==> config.mk <==
export PLATFORM = ihp-sg13g2
export DESIGN_NAME = adsr_voice_sequencer_flat
export DESIGN_NICKNAME = d
export VERILOG_FILES = /design/src/rtl/adsr_voice_sequencer_if.sv /design/src/rtl/adsr_voice_sequencer.sv /design/src/flat_wrapper.sv
export SDC_FILE = /design/constraint.sdc
export NUM_CORES = 1
export LEC_CHECK = 0
export ABC_CLOCK_PERIOD_IN_PS = 12050
export BUFFER_PORTS_ARGS = -buffer_cell sg13g2_buf_2
export CAP_MARGIN = 10
export CORE_UTILIZATION = 38
export DETAILED_ROUTE_END_ITERATION = 8
export GPL_ROUTABILITY_DRIVEN = 0
export PLACE_DENSITY = 0.66
export SLEW_MARGIN = 10
export SYNTH_ARGS = -nofsm -noshare
export SYNTH_HDL_FRONTEND = slang
export SYNTH_SLANG_ARGS = --single-unit
==> constraint.sdc <==
create_clock -name clk -period 12.05 [get_ports clk]
set_input_delay 2.41 -clock clk [delete_from_list [all_inputs] [get_ports clk]]
set_output_delay 2.41 -clock clk [all_outputs]
set_load 0.02 [all_outputs]
==> src/rtl/adsr_voice_sequencer_if.sv <==
// Voice-context bus between the ADSR sequencer and the ADSR update stage.
// The master presents one stored context and takes back the updated one.
interface adsr_voice_sequencer_if;
  logic [2:0]  o_adsr_state;
  logic [17:0] o_adsr_volume;
  logic        o_adsr_pressed;
  logic        o_adsr_released;
  logic [2:0]  i_adsr_state;
  logic [17:0] i_adsr_volume;
  logic        i_adsr_pressed;
  logic        i_adsr_released;

  modport master (
    output o_adsr_state,
    output o_adsr_volume,
    output o_adsr_pressed,
    output o_adsr_released,
    input  i_adsr_state,
    input  i_adsr_volume,
    input  i_adsr_pressed,
    input  i_adsr_released
  );

  modport slave (
    input  o_adsr_state,
    input  o_adsr_volume,
    input  o_adsr_pressed,
    input  o_adsr_released,
    output i_adsr_state,
    output i_adsr_volume,
    output i_adsr_pressed,
    output i_adsr_released
  );
endinterface

==> src/rtl/adsr_voice_sequencer.sv <==
// Per-voice ADSR context store; sweeps one shared ADSR stage over all
// voices once per envelope tick and streams the updated volumes out.
module adsr_voice_sequencer #(
  parameter int NB_VOICE = 16,
  parameter int VOICE_W  = 4,
  parameter int TICK_DIV = 1024
) (
  input  logic                clk,
  input  logic                rst,
  input  logic                i_event_valid,
  input  logic [VOICE_W-1:0]  i_event_voice,
  input  logic                i_event_on,
  adsr_voice_sequencer_if.master adsr,
  output logic                o_vol_valid,
  output logic [VOICE_W-1:0]  o_vol_voice,
  output logic [17:0]         o_volume,
  output logic [NB_VOICE-1:0] o_voice_active,
  output logic                o_overrun
);
  localparam int CNT_W = $clog2(TICK_DIV);

  typedef enum logic {IDLE, SWEEP} fsm_e;

  fsm_e                fsm_q, fsm_d;
  logic [VOICE_W-1:0]  idx_q, idx_d;
  logic [CNT_W-1:0]    cnt_q, cnt_d;
  logic                tick;
  logic                ovr_q, ovr_d;
  logic [2:0]          st_q  [NB_VOICE];
  logic [2:0]          st_d  [NB_VOICE];
  logic [17:0]         vol_q [NB_VOICE];
  logic [17:0]         vol_d [NB_VOICE];
  logic [NB_VOICE-1:0] prs_q, prs_d;
  logic [NB_VOICE-1:0] rel_q, rel_d;
  logic [NB_VOICE-1:0] act_q, act_d;
  logic                vld_q, vld_d;
  logic [VOICE_W-1:0]  vvc_q, vvc_d;
  logic [17:0]         ovol_q, ovol_d;

  assign tick  = (cnt_q == CNT_W'(TICK_DIV - 1));
  assign cnt_d = tick ? '0 : cnt_q + CNT_W'(1);

  assign adsr.o_adsr_state    = st_q[idx_q];
  assign adsr.o_adsr_volume   = vol_q[idx_q];
  assign adsr.o_adsr_pressed  = prs_q[idx_q];
  assign adsr.o_adsr_released = rel_q[idx_q];

  always_comb begin
    fsm_d  = fsm_q;
    idx_d  = idx_q;
    ovr_d  = ovr_q;
    st_d   = st_q;
    vol_d  = vol_q;
    prs_d  = prs_q;
    rel_d  = rel_q;
    vld_d  = 1'b0;
    vvc_d  = vvc_q;
    ovol_d = ovol_q;
    act_d  = '0;
    case (fsm_q)
      IDLE: begin
        if (tick) begin
          fsm_d = SWEEP;
          idx_d = '0;
        end
      end
      SWEEP: begin
        if (tick) ovr_d = 1'b1;
        st_d[idx_q]  = adsr.i_adsr_state;
        vol_d[idx_q] = adsr.i_adsr_volume;
        prs_d[idx_q] = adsr.i_adsr_pressed;
        rel_d[idx_q] = adsr.i_adsr_released;
        vld_d  = 1'b1;
        vvc_d  = idx_q;
        ovol_d = adsr.i_adsr_volume;
        if (idx_q == VOICE_W'(NB_VOICE - 1)) begin
          fsm_d = IDLE;
          idx_d = '0;
        end else begin
          idx_d = idx_q + VOICE_W'(1);
        end
      end
      default: ;
    endcase
    // Events OR on top of the write-back so a colliding event survives.
    if (i_event_valid) begin
      if (i_event_on) prs_d[i_event_voice] = 1'b1;
      else            rel_d[i_event_voice] = 1'b1;
    end
    for (int v = 0; v < NB_VOICE; v++) begin
      act_d[v] = (st_d[v] != 3'd0);
    end
  end

  always_ff @(posedge clk or posedge rst) begin
    if (rst) begin
      fsm_q  <= IDLE;
      idx_q  <= '0;
      cnt_q  <= '0;
      ovr_q  <= 1'b0;
      prs_q  <= '0;
      rel_q  <= '0;
      act_q  <= '0;
      vld_q  <= 1'b0;
      vvc_q  <= '0;
      ovol_q <= '0;
      for (int v = 0; v < NB_VOICE; v++) begin
        st_q[v]  <= 3'd0;
        vol_q[v] <= 18'd0;
      end
    end else begin
      fsm_q  <= fsm_d;
      idx_q  <= idx_d;
      cnt_q  <= cnt_d;
      ovr_q  <= ovr_d;
      prs_q  <= prs_d;
      rel_q  <= rel_d;
      act_q  <= act_d;
      vld_q  <= vld_d;
      vvc_q  <= vvc_d;
      ovol_q <= ovol_d;
      for (int v = 0; v < NB_VOICE; v++) begin
        st_q[v]  <= st_d[v];
        vol_q[v] <= vol_d[v];
      end
    end
  end

  assign o_vol_valid    = vld_q;
  assign o_vol_voice    = vvc_q;
  assign o_volume       = ovol_q;
  assign o_voice_active = act_q;
  assign o_overrun      = ovr_q;
endmodule

==> src/flat_wrapper.sv <==
// flat-port wrapper written by rule: the top's interface ports become plain ports
module adsr_voice_sequencer_flat 
#(
  parameter int NB_VOICE = 16,
  parameter int VOICE_W  = 4,
  parameter int TICK_DIV = 1024
)
  (clk, rst, i_event_valid, i_event_voice, i_event_on, o_vol_valid, o_vol_voice, o_volume, o_voice_active, o_overrun, adsr_o_adsr_state, adsr_o_adsr_volume, adsr_o_adsr_pressed, adsr_o_adsr_released, adsr_i_adsr_state, adsr_i_adsr_volume, adsr_i_adsr_pressed, adsr_i_adsr_released);
  adsr_voice_sequencer_if adsr_i ();
  input  logic clk;
  input  logic rst;
  input  logic i_event_valid;
  input  logic [VOICE_W-1:0] i_event_voice;
  input  logic i_event_on;
  output logic o_vol_valid;
  output logic [VOICE_W-1:0] o_vol_voice;
  output logic [17:0] o_volume;
  output logic [NB_VOICE-1:0] o_voice_active;
  output logic o_overrun;
  output wire logic [$bits(adsr_i.o_adsr_state)-1:0] adsr_o_adsr_state;
  output wire logic [$bits(adsr_i.o_adsr_volume)-1:0] adsr_o_adsr_volume;
  output wire logic [$bits(adsr_i.o_adsr_pressed)-1:0] adsr_o_adsr_pressed;
  output wire logic [$bits(adsr_i.o_adsr_released)-1:0] adsr_o_adsr_released;
  input wire logic [$bits(adsr_i.i_adsr_state)-1:0] adsr_i_adsr_state;
  input wire logic [$bits(adsr_i.i_adsr_volume)-1:0] adsr_i_adsr_volume;
  input wire logic [$bits(adsr_i.i_adsr_pressed)-1:0] adsr_i_adsr_pressed;
  input wire logic [$bits(adsr_i.i_adsr_released)-1:0] adsr_i_adsr_released;
  assign adsr_o_adsr_state = adsr_i.o_adsr_state;
  assign adsr_o_adsr_volume = adsr_i.o_adsr_volume;
  assign adsr_o_adsr_pressed = adsr_i.o_adsr_pressed;
  assign adsr_o_adsr_released = adsr_i.o_adsr_released;
  assign adsr_i.i_adsr_state = adsr_i_adsr_state;
  assign adsr_i.i_adsr_volume = adsr_i_adsr_volume;
  assign adsr_i.i_adsr_pressed = adsr_i_adsr_pressed;
  assign adsr_i.i_adsr_released = adsr_i_adsr_released;
  adsr_voice_sequencer #(.NB_VOICE(NB_VOICE), .VOICE_W(VOICE_W), .TICK_DIV(TICK_DIV)) u_core (.clk(clk), .rst(rst), .i_event_valid(i_event_valid), .i_event_voice(i_event_voice), .i_event_on(i_event_on), .adsr(adsr_i), .o_vol_valid(o_vol_valid), .o_vol_voice(o_vol_voice), .o_volume(o_volume), .o_voice_active(o_voice_active), .o_overrun(o_overrun));
endmodule
* Word-level counts from Yosys, hierarchy flattened *
Cells that the tools add are included.
Widths: inputs -> output; s select.

word-level totals
  bits in registers = 423
  bits in latches = 0
  memory bits (writable) = 0
  ROM bits = 0
  input bits = 31
  logic and storage cells = 114
  memories kept = 0

cells by class
  add/sub/neg operators = 2
  $mul = 0
  div/mod/pow operators = 0
  $lt $le $gt $ge = 6
  eq/ne operators = 3
  shifts and indexed selects = 0
  multiplexer cells = 37
  bitwise operators = 4
  reduce and logical (&&, ||, !) cells = 20

operators by type and width
  operator               number
  $bwmux 288             1
  $mux 16                6
  $bmux 18 s4            1
  $demux 18 s4           1
  $mux 18                3
  $bwmux 48              1
  $mux 48                1
  $reduce_bool 3->1      16
  $bwmux 16              2
  $or 16x16->16          2
  $bmux 3 s4             1
  $demux 3 s4            1
  $add 10x1->10 const B  1
  $eq 10x10->1 const B   1
  $lt 4x5->1 const B     2
  $mux 10                1
  $mux 3                 3
  $bmux 1 s4             2
  $demux 1 s4            2
  $ge 4x1->1 const B     2
  $mux 4                 2
  $pmux 4 s2             1
  $mux 1                 7
  $ge 5x5->1 const B     1
  9 further kinds        11

* Logic depth before layout (Yosys ltp) *
Gate-level depths: netlist of run 1.

  word-level depth = 9
  depth in mapped cells = 8

* Least setup slack after synthesis of run 1 *
OpenSTA, ideal clock, no wires.

  path type = flip-flop to output port
  start point = register u_core.idx_q[0]
  end point = output port adsr_o_adsr_state[0]
  data arrival time = 1.149 ns
  required time = 9.640 ns
  path slack = 8.491 ns
  cell stages (with the launch flop) = 7
  buffers on the path = 3
  cell sequence = dfrbpq_1 buf_8 buf_2 buf_2 mux4_1 a22oi_1 nand2_1

between the ends
  word-level cells in the longest chain between the ends = 4

RTL lines
  item                                        line                         text
  start, declared                             adsr_voice_sequencer.sv:25   logic [VOICE_W-1:0] idx_q, idx_d;
  start signal, assigned                      adsr_voice_sequencer.sv:113  idx_q <= idx_d;
  $not 4->5 (not written as such)             adsr_voice_sequencer.sv:43   assign adsr.o_adsr_state = st_q[idx_q];
  $bmux 3 s4                                  adsr_voice_sequencer.sv:43
  $mux 3 (not written as such) (2 in series)  adsr_voice_sequencer.sv:43
  end, declared                               flat_wrapper.sv:20           output wire logic [$bits(adsr_i.o_adsr_state)-1:0] adsr_o_adsr_state;

No other way between the ends. The select of a mux whose other input is x is not followed.

* Worst setup path in the final report of run 1 *
  start point = register u_core.idx_q[0]
  end point = output port adsr_o_adsr_released

between the ends
  word-level cells in the longest chain between the ends = 2

RTL lines
  item                          line                        text
  $bmux 1 s4                    adsr_voice_sequencer.sv:46  assign adsr.o_adsr_released = rel_q[idx_q];
  $mux 1 (not written as such)  adsr_voice_sequencer.sv:46
  end, declared                 flat_wrapper.sv:23          output wire logic [$bits(adsr_i.o_adsr_released)-1:0] adsr_o_adsr_released;

No other way between the ends. The select of a mux whose other input is x is not followed.

==> results of run 1 <==
synthesized netlist by cell type (all sizes together):
master and number:
dfrbpq 423, mux2 391, buf 130, mux4 92, a22oi 46, a21o 35
nand2 29, or3 16, nor2 12, nor3 10, xnor2 8, and2 7
and3 5, inv 4, nand2b 4, nand3 4, nor2b 4, xor2 4
and4 2, nand3b 2, nand4 2, a21oi 1, nor4 1
kinds of logic (layout without fill, tap and decap cells):
family / after synthesis / after routing / synth area share
flip-flops: 423 / 423 / 0.599
AND/OR/NAND/NOR: 98 / 98 / 0.0292
multiplexers: 483 / 483 / 0.306
buffers and inverters: 134 / 380 / 0.0329
XOR/XNOR: 12 / 12 / 0.00503
AO/OA/AOI/OAI: 82 / 82 / 0.0275
layout make-up:
cell class              instances  share of cell area
flip-flops and latches        423               0.533
inverters                       4            0.000560
repair buffers                310              0.0622
clock buffers                  65              0.0759
multi-input cells             675               0.328
clock inverters                 1            0.000140
per-stage QoR:
stage	total power, mW	std cells	area (sq um)	worst slack [ps]
2_1_floorplan	2.04	1232	34600	2320
5_1_grt	3.27	1478	38900	6710
3_3_place_gp	2.03	1412	35900	7250
3_5_place_dp	2.03	1412	35900	7220
4_1_cts	3.21	1478	38900	6860
6_report	3.21	1478	38900	6920
worst max-delay path, delay by kind of cell, from the launching register on:
| kind | cells | cell delay, ps |
|---|---|---|
| AOI/OAI and AO/OA | 1 | 100 |
| and+or+nand+nor | 1 | 100 |
| muxes | 1 | 300 |
| DFF | 1 | 270 |
| buffers and inverters | 6 | 1660 |
where the power goes:
part / internal, mW / switching (mW)
sequential: 1.93 / 0.00806
combinational: 0.0319 / 0.0460
clock: 0.784 / 0.408
worst max-delay path by stage:
stage	cells after the start	slack, ps	to	from
CTS	9	6860	adsr_o_adsr_released	u_core.idx_q[0]
floorplan	1	2320	u_core.cnt_q[0]	rst
finish	9	6920	adsr_o_adsr_released	u_core.idx_q[0]
global route	9	6710	adsr_o_adsr_released	u_core.idx_q[0]
detailed placement	9	7220	adsr_o_adsr_released	u_core.idx_q[0]
global placement	9	7250	adsr_o_adsr_volume[13]	u_core.idx_q[0]
state kept, by name, summed over array words and instances (netlist names):
name and cells:
u_core.o_voice_active 16, u_core.st_q 48, u_core.fsm_q 1, u_core.cnt_q 10, u_core.idx_q 4, u_core.vol_q 288
u_core.o_volume 18, u_core.o_overrun 1, u_core.rel_q 16, u_core.prs_q 16, u_core.o_vol_valid 1, u_core.o_vol_voice 4
per-layer routing:
metal,wire length (um),global-route usage,up-vias
Metal3,32100,0.134,128
Metal1,-,-,5469
Metal2,34900,0.181,5490
Metal4,1570,0.00220,0
Metal5,0,0,-
==> flow_summary_export.csv, run 1 <==
group,metric,value,unit
outcome,status,"finished, final reports clean",
final_layout,multi_input_area,12700,sq um
timing,hold_ws,280,ps
worst_setup_path,crit_chain,"buf_1 > buf_1 > buf_1 > buf_1 > buf_1 > mux4_1 > a22oi_1 > nand2_1 > buf_2",
final_layout,seq_area,20700,sq um
timing,worstMarginPinSlew,802,ps
global_route,antenna_found_initial,0,
cts,cts_root_buffer,"buf_16",
cts,cts_tree,"done",
placed_design,dpl.hpwl,49.8,mm
final_layout,layout_commonest_cell,"dfrbpq_1",
logic_synthesis,syn_area,34600,sq um
global_route,grt_pass1_vias,12310,
timing,max_freq,0.195,GHz
floorplan,io_pins,94,
cts,htree_levels,3,
power,p_leak,3480,nW
worst_setup_path,cpMaxStageDelayCell,"buf_1",
floorplan,core,90000,sq um
drt,route.detailed.drc,0,
global_route,track_usage,0.0783,
final_layout,area_growth,12.3,%
final_layout,nets,1507,
cts,clkSlewWorstSetupHoldPaths,20,ps
global_route,grt_pass1_wl,100,mm
timing,slew_headroom,0.680,
floorplan,dieArea,113000,sq um
final_layout,fillCellCount,4932,
drt,drt-total-wl,68.6,mm
cts,insertion_delay,280,ps
cts,cts.hold.buffers_added,0,
worst_hold_path,holdPathEnd,"u_core.cnt_q[7]",
drt,vias_per_cell,7.50,
final_layout,n_antenna_cell,0,
power,ir_drop,1.01,mV
drt,drt_pass1_iterations,4,
worst_setup_path,cpPeakStageDelay,370,ps
cts,cts_buffers,62,
worst_setup_path,path_common_cell,"buf_1",
worst_setup_path,rrSetupSlack,9110,ps
logic_synthesis,synth_top_area_share,0.599,
timing,rsz0062_at_grt,"false",
drt,via_count,11087,
floorplan,taps,0,
worst_setup_path,worstPathRequired,9640,ps
logic_synthesis,netlist_top_cells_area,"dfrbpq_1, mux2_1, mux4_1, buf_1, a22oi_1",
worst_hold_path,worstHoldStart,"u_core.cnt_q[7]",
cts,post_cts_resized,0,
drt,ant_nets,0,
global_route,grt_max_degree,9,
logic_synthesis,ys_types,29,
worst_setup_path,cp.arrival,2720,ps
floorplan,row_count,79,
worst_hold_path,hold_path_depth,1,
cts,cts_sinks,423,
logic_synthesis,synth_top_cell_by_area,"dfrbpq_1",
timing,hold_viol,0,
worst_setup_path,end_kind,"output pin",
logic_synthesis,syn_area_per_cell,28.1,sq um
final_layout,layout_common_cells,"dfrbpq_1, mux2_1, buf_1",
power,cellPowerDensity,82.6,nW/um^2
logic_synthesis,synth_cells,1232,
final_layout,final_util,0.432,
floorplan,die_x,337,um
worst_hold_path,hold_class,"register to register",
logic_synthesis,ys_warn_count,1,
floorplan,die_h,337,um
drt,routedWlPerCell,46.4,um
drt,drtIter0Drc,474,
worst_setup_path,rr_worst_depth,10,
worst_setup_path,startpoint_type,"register",
timing,drv_fanout,0,
logic_synthesis,synth_nets,1263,
timing,setup_violations,0,
worst_setup_path,worstSetupPathType,"register to output pin",
logic_synthesis,ys_ff_latch,423,
timing,finalSetupTns,0,ps
placed_design,port_buffers,93,
cts,cts.path.max_buffers,3,
worst_setup_path,worstPathMaxFanout,8,
worst_setup_path,r2r-end,"u_core.rel_q[7]",
floorplan,initial_core_util,0.384,
timing,fin_crit,5130,ps
flow_run,drv_cap,0,
final_layout,layout-drive-gt1-share,0.118,
timing,drv_slew,0,
timing,period_share,0.426,
worst_setup_path,reg2reg_from,"u_core.idx_q[1]",
timing,worst_clock_skew,6.91,ps
logic_synthesis,ys_seq_area_frac,0.599,
cts,cts_setup_buffers,0,
global_route,overflow,0,
(Power assumes the default switching activity.)
==> inputs of run 2 (changes only) <==
Settings changed: ABC_CLOCK_PERIOD_IN_PS 12050 to 5180.
Clock period 12.05 ns to 5.18 ns, I/O delays scaled along.
==> run 2 against run 1 <==
Effect of this change: utilization about the same; first-iteration DRC count up 1.7%; non-clock buffer count down 2; clock skew down 1.8 ps; combinational power up 130%; critical path depth down 2; global-route usage down 0.17 points; sequential power up 130%; cell area about the same; via count down 0.51%; hold slack better by 4.4 ps; largest power group unchanged; highest routed layer unchanged.
==> flow_summary_export.csv, run 2 (synthesis gave the netlist of run 1 again) <==
group,metric,value,unit
outcome,status,"finished, final reports clean",
global_route,grt_max_degree,9,
timing,worst_clock_skew,5.13,ps
final_layout,layout_commonest_cell,"dfrbpq_1",
drt,route.detailed.drc,0,
worst_setup_path,cpMaxStageDelayCell,"buf_1",
global_route,grt_pass1_vias,12453,
timing,drv_slew,0,
timing,drv_fanout,0,
final_layout,largest_register_ffs,288,
flow_run,drv_cap,0,
worst_setup_path,startpoint_type,"register",
drt,drtIter0Drc,482,
timing,worstMarginPinSlew,478,ps
worst_setup_path,crit_chain,"buf_1 > buf_1 > buf_1 > mux4_1 > a22oi_1 > nand2_1 > buf_2",
drt,drt-total-wl,67.1,mm
global_route,overflow,0,
placed_design,dpl.hpwl,49.5,mm
final_layout,area_growth,12.3,%
final_layout,fillCellCount,4985,
cts,cts_tree,"done",
floorplan,core,90000,sq um
placed_design,port_buffers,93,
worst_setup_path,startpoint,"u_core.idx_q[0]",
floorplan,io_pins,94,
cts,cts.path.max_buffers,3,
timing,rsz0062_at_grt,"false",
worst_hold_path,worstHoldStart,"u_core.cnt_q[7]",
final_layout,final_util,0.431,
placed_design,dp_cells,1410,
worst_setup_path,worstPathRequired,4140,ps
cts,htree_levels,3,
cts,cts_root_buffer,"buf_16",
final_layout,layout-drive-gt1-share,0.119,
timing,max_freq,0.301,GHz
global_route,antenna_found_initial,0,
worst_setup_path,reg2reg_from,"u_core.idx_q[1]",
cts,insertion_delay,290,ps
drt,ant_nets,0,
final_layout,instances_no_fill,1476,
timing,period_share,0.642,
power,cellPowerDensity,192,nW/um^2
worst_hold_path,hold_class,"register to register",
cts,cts.hold.buffers_added,0,
final_layout,n_antenna_cell,0,
power,totalPowerFinal,7.46,mW
worst_setup_path,end_kind,"output pin",
drt,drt_pass1_iterations,4,
floorplan,die_h,337,um
timing,slew_headroom,0.809,
floorplan,die_x,337,um
worst_setup_path,worstPathMaxFanout,8,
timing,setup_violations,0,
global_route,track_usage,0.0766,
worst_setup_path,cpPeakStageDelay,400,ps
drt,vias_per_cell,7.47,
final_layout,regMostFlops,"u_core.vol_q",
worst_setup_path,cp.arrival,2290,ps
final_layout,layout_common_cells,"dfrbpq_1, mux2_1, buf_1",
worst_setup_path,path_common_cell,"buf_1",
cts,post_cts_resized,0,
timing,finalSetupTns,0,ps
power,ir_drop,2.51,mV
final_layout,nets,1505,
worst_hold_path,hold_path_depth,1,
cts,cts_setup_buffers,0,
drt,via_count,11030,
cts,cts_sinks,423,
worst_setup_path,rr_worst_depth,8,
worst_setup_path,worstSetupPathType,"register to output pin",
floorplan,initial_core_util,0.384,
power,p_leak,3480,nW
timing,hold_viol,0,
floorplan,row_count,79,
cts,cts_buffers,62,
cts,clkSlewWorstSetupHoldPaths,30,ps
timing,fin_crit,3330,ps
global_route,grt_pass1_wl,99.6,mm
floorplan,dieArea,113000,sq um
drt,routedWlPerCell,45.4,um
timing,hold_ws,284,ps
floorplan,taps,0,
## run 2: cell types whose count changed in the layout (fill, tap and decap cells not counted)
cell / before / now
inv_2: 0 / 1
buf_1: 217 / 215
inv_1: 5 / 4
## run 2: through the flow
stage	cell area [sq um]	worst slack, ps
4_1_cts	38800	1800
6_report	38800	1850
5_1_grt	38800	1690
3_5_place_dp	35900	2140
2_1_floorplan	34600	354
3_3_place_gp	35900	2140
## run 2: power breakdown
group | switching [mW] | internal, mW
clock | 0.952 | 1.82
sequential | 0.0209 | 4.48
combinational | 0.108 | 0.0739
## run 2: final cells by class
class,count,area (sq um),area share
multi-input combinational,675,12700,0.328
clock inverter,1,5.44,0.000140
sequential,423,20700,0.534
timing repair buffer,308,2400,0.0619
clock buffer,65,2950,0.0759
inverter,4,23.6,0.000607
## run 2: path summary, 6_finish.rpt
kind                                            end  slack (ps)
setup / recovery                adsr_o_adsr_pressed        1850
hold / removal                      u_core.cnt_q[7]         280
setup reg to reg           u_core.o_voice_active[2]        2900
hold reg to reg                     u_core.cnt_q[7]         280
max in group asynchronous         u_core.vol_q[245]        2880
min in group asynchronous         u_core.vol_q[142]        1210
## run 2: per-layer routing
layer   vias to the layer above  global-route usage  wire length (um)  share of wire
Metal2                     5456               0.182             35500           0.53
Metal3                      105               0.128             30700           0.46
Metal1                     5469                   -                 -              -
Metal5                        -                   0                 0              0
Metal4                        0             0.00108               850          0.013
## run 2: critical path: cells and delay by family (launching register included)
| family | cells | cell delay, ps |
|---|---|---|
| flip-flops | 1 | 250 |
| AO/OA/AOI/OAI | 1 | 110 |
| multiplexers | 1 | 320 |
| buffers and inverters | 4 | 1210 |
| AND/OR/NAND/NOR | 1 | 90 |
==> inputs of run 3 (changes only) <==
Settings changed: ABC_CLOCK_PERIOD_IN_PS 5180 to 3300.
Clock period 5.18 ns to 3.3 ns, I/O delays scaled along.
==> run 3 against run 2 <==
Effect of this change: combinational power up 58%; non-clock buffer count increased by 13; global-route usage up 0.093 points; critical path type unchanged; critical endpoint is now adsr_o_adsr_volume[16]; highest routed layer unchanged.
==> flow_summary_export.csv, run 3 (synthesis gave the netlist of run 1 again) <==
group,metric,value,unit
outcome,status,"finished, final reports clean",
drt,route.detailed.drc,0,
final_layout,layout_common_cells,"dfrbpq_1, mux2_1, buf_1",
worst_setup_path,crit_buf_inv,4,
worst_setup_path,crit_chain,"buf_1 > buf_1 > buf_1 > mux4_1 > a22oi_1 > nand2_1 > buf_2",
worst_setup_path,path_common_cell,"buf_1",
floorplan,core,90000,sq um
power,totalPowerFinal,11.7,mW
final_layout,regMostFlops,"u_core.vol_q",
floorplan,initial_core_util,0.384,
worst_setup_path,end_kind,"output pin",
global_route,grt_pass1_vias,12396,
worst_setup_path,cp.arrival,1970,ps
power,ir_drop,6.72,mV
final_layout,layout_commonest_cell,"dfrbpq_1",
floorplan,dieArea,113000,sq um
timing,finalSetupTns,0,ps
power,cellPowerDensity,301,nW/um^2
worst_setup_path,r2r-end,"u_core.prs_q[9]",
worst_hold_path,hold_class,"register to register",
drt,ant_nets,0,
worst_setup_path,rrSetupSlack,1110,ps
drt,via_count,11021,
timing,period_share,0.796,
worst_setup_path,rr_worst_depth,6,
final_layout,instances_no_fill,1489,
timing,drv_fanout,0,
cts,cts_tree,"done",
final_layout,nets,1518,
timing,drv_slew,0,
drt,vias_per_cell,7.40,
worst_setup_path,cpPeakStageDelay,300,ps
timing,setup_violations,0,
drt,routedWlPerCell,45.4,um
worst_setup_path,cpMaxStageDelayCell,"dfrbpq_1",
cts,htree_levels,3,
final_layout,layout-drive-gt1-share,0.128,
worst_setup_path,reg2reg_from,"u_core.fsm_q",
floorplan,die_x,337,um
floorplan,io_pins,94,
final_layout,area_growth,12.7,%
global_route,antenna_found_initial,0,
power,p_leak,3470,nW
drt,drt-total-wl,67.5,mm
cts,cts_sinks,423,
worst_hold_path,hold_path_depth,1,
drt,drt_pass1_iterations,4,
timing,hold_ws,281,ps
cts,post_cts_resized,0,
global_route,grt_pass1_wl,101,mm
floorplan,row_count,79,
cts,insertion_delay,280,ps
placed_design,dp_cells,1423,
timing,slew_headroom,0.720,
cts,cts_setup_buffers,0,
final_layout,n_antenna_cell,0,
worst_setup_path,crit_family,"buffers and inverters",
global_route,track_usage,0.0775,
worst_setup_path,startpoint_type,"register",
timing,rsz0062_at_grt,"false",
timing,worst_clock_skew,8.24,ps
cts,cts_buffers,62,
final_layout,largest_register_ffs,288,
worst_setup_path,worstSetupPathType,"register to output pin",
drt,drtIter0Drc,414,
timing,worstMarginPinSlew,701,ps
flow_run,drv_cap,0,
timing,max_freq,0.381,GHz
cts,clkSlewWorstSetupHoldPaths,20,ps
cts,cts_root_buffer,"buf_16",
floorplan,die_h,337,um
timing,setup_slack,674,ps
timing,hold_viol,0,
timing,fin_crit,2630,ps
worst_hold_path,worstHoldStart,"u_core.cnt_q[3]",
global_route,grt_max_degree,9,
floorplan,taps,0,
placed_design,port_buffers,93,
worst_setup_path,worstPathMaxFanout,8,
placed_design,dpl.hpwl,50.0,mm
worst_setup_path,worstPathRequired,2640,ps
placed_design,pre_cts_slack,959,ps
global_route,overflow,0,
worst_hold_path,holdPathEnd,"u_core.cnt_q[3]",
cts,cts.hold.buffers_added,0,
cts,cts.path.max_buffers,3,
[run 3: cell count changes in the layout (fill, tap and decap cells not counted), sizes merged]
| cell | change |
|---|---|
| buf | +13 |
[run 3: layer usage]
metal / global-route usage / wire, um / part of all wire / vias to the layer above
Metal5: 0 / 0 / 0 / -
Metal4: 0.00224 / 892 / 0.013 / 0
Metal3: 0.134 / 32200 / 0.48 / 107
Metal2: 0.178 / 34400 / 0.51 / 5410
Metal1: - / - / - / 5504
[run 3: layout make-up]
type | count | area [sq um]
flip-flops and latches | 423 | 20700
fillers | 4967 | 51000
clock inverters | 1 | 5.44
multi-input cells | 675 | 12700
clock buffers | 65 | 2950
repair buffers | 321 | 2550
inverters | 4 | 27.2
[run 3: worst max-delay path by stage]
stage / start / endpoint / slack [ps] / depth (start not counted)
floorplan: rst / u_core.cnt_q[0] / 610 / 1
global placement: u_core.idx_q[0] / adsr_o_adsr_volume[10] / 990 / 7
detailed placement: u_core.idx_q[0] / adsr_o_adsr_volume[16] / 960 / 7
CTS: u_core.idx_q[0] / adsr_o_adsr_volume[16] / 600 / 7
global route: u_core.idx_q[0] / adsr_o_adsr_volume[10] / 490 / 7
finish: u_core.idx_q[0] / adsr_o_adsr_volume[16] / 670 / 7
[run 3: power breakdown]
| part | internal (mW) | total, mW | switching, mW |
|---|---|---|---|
| clock | 2.86 | 4.36 | 1.50 |
| sequential | 7.04 | 7.07 | 0.0300 |
| combinational | 0.119 | 0.288 | 0.169 |
[run 3: worst register-to-register path, stage by stage, from the launching register on]
cell and delay [ps]:
dfrbpq_1 280, buf_1 220, nand3_1 250, nor3_2 570, buf_1 410, mux2_1 240
a21o_1 100
[run 3: metrics by stage]
step	util	area, sq um
after global routing	0.433	39000
after detailed placement	0.400	36000
after CTS	0.433	39000
final	0.433	39000
after floorplan	-	34600
after global placement	0.400	36000
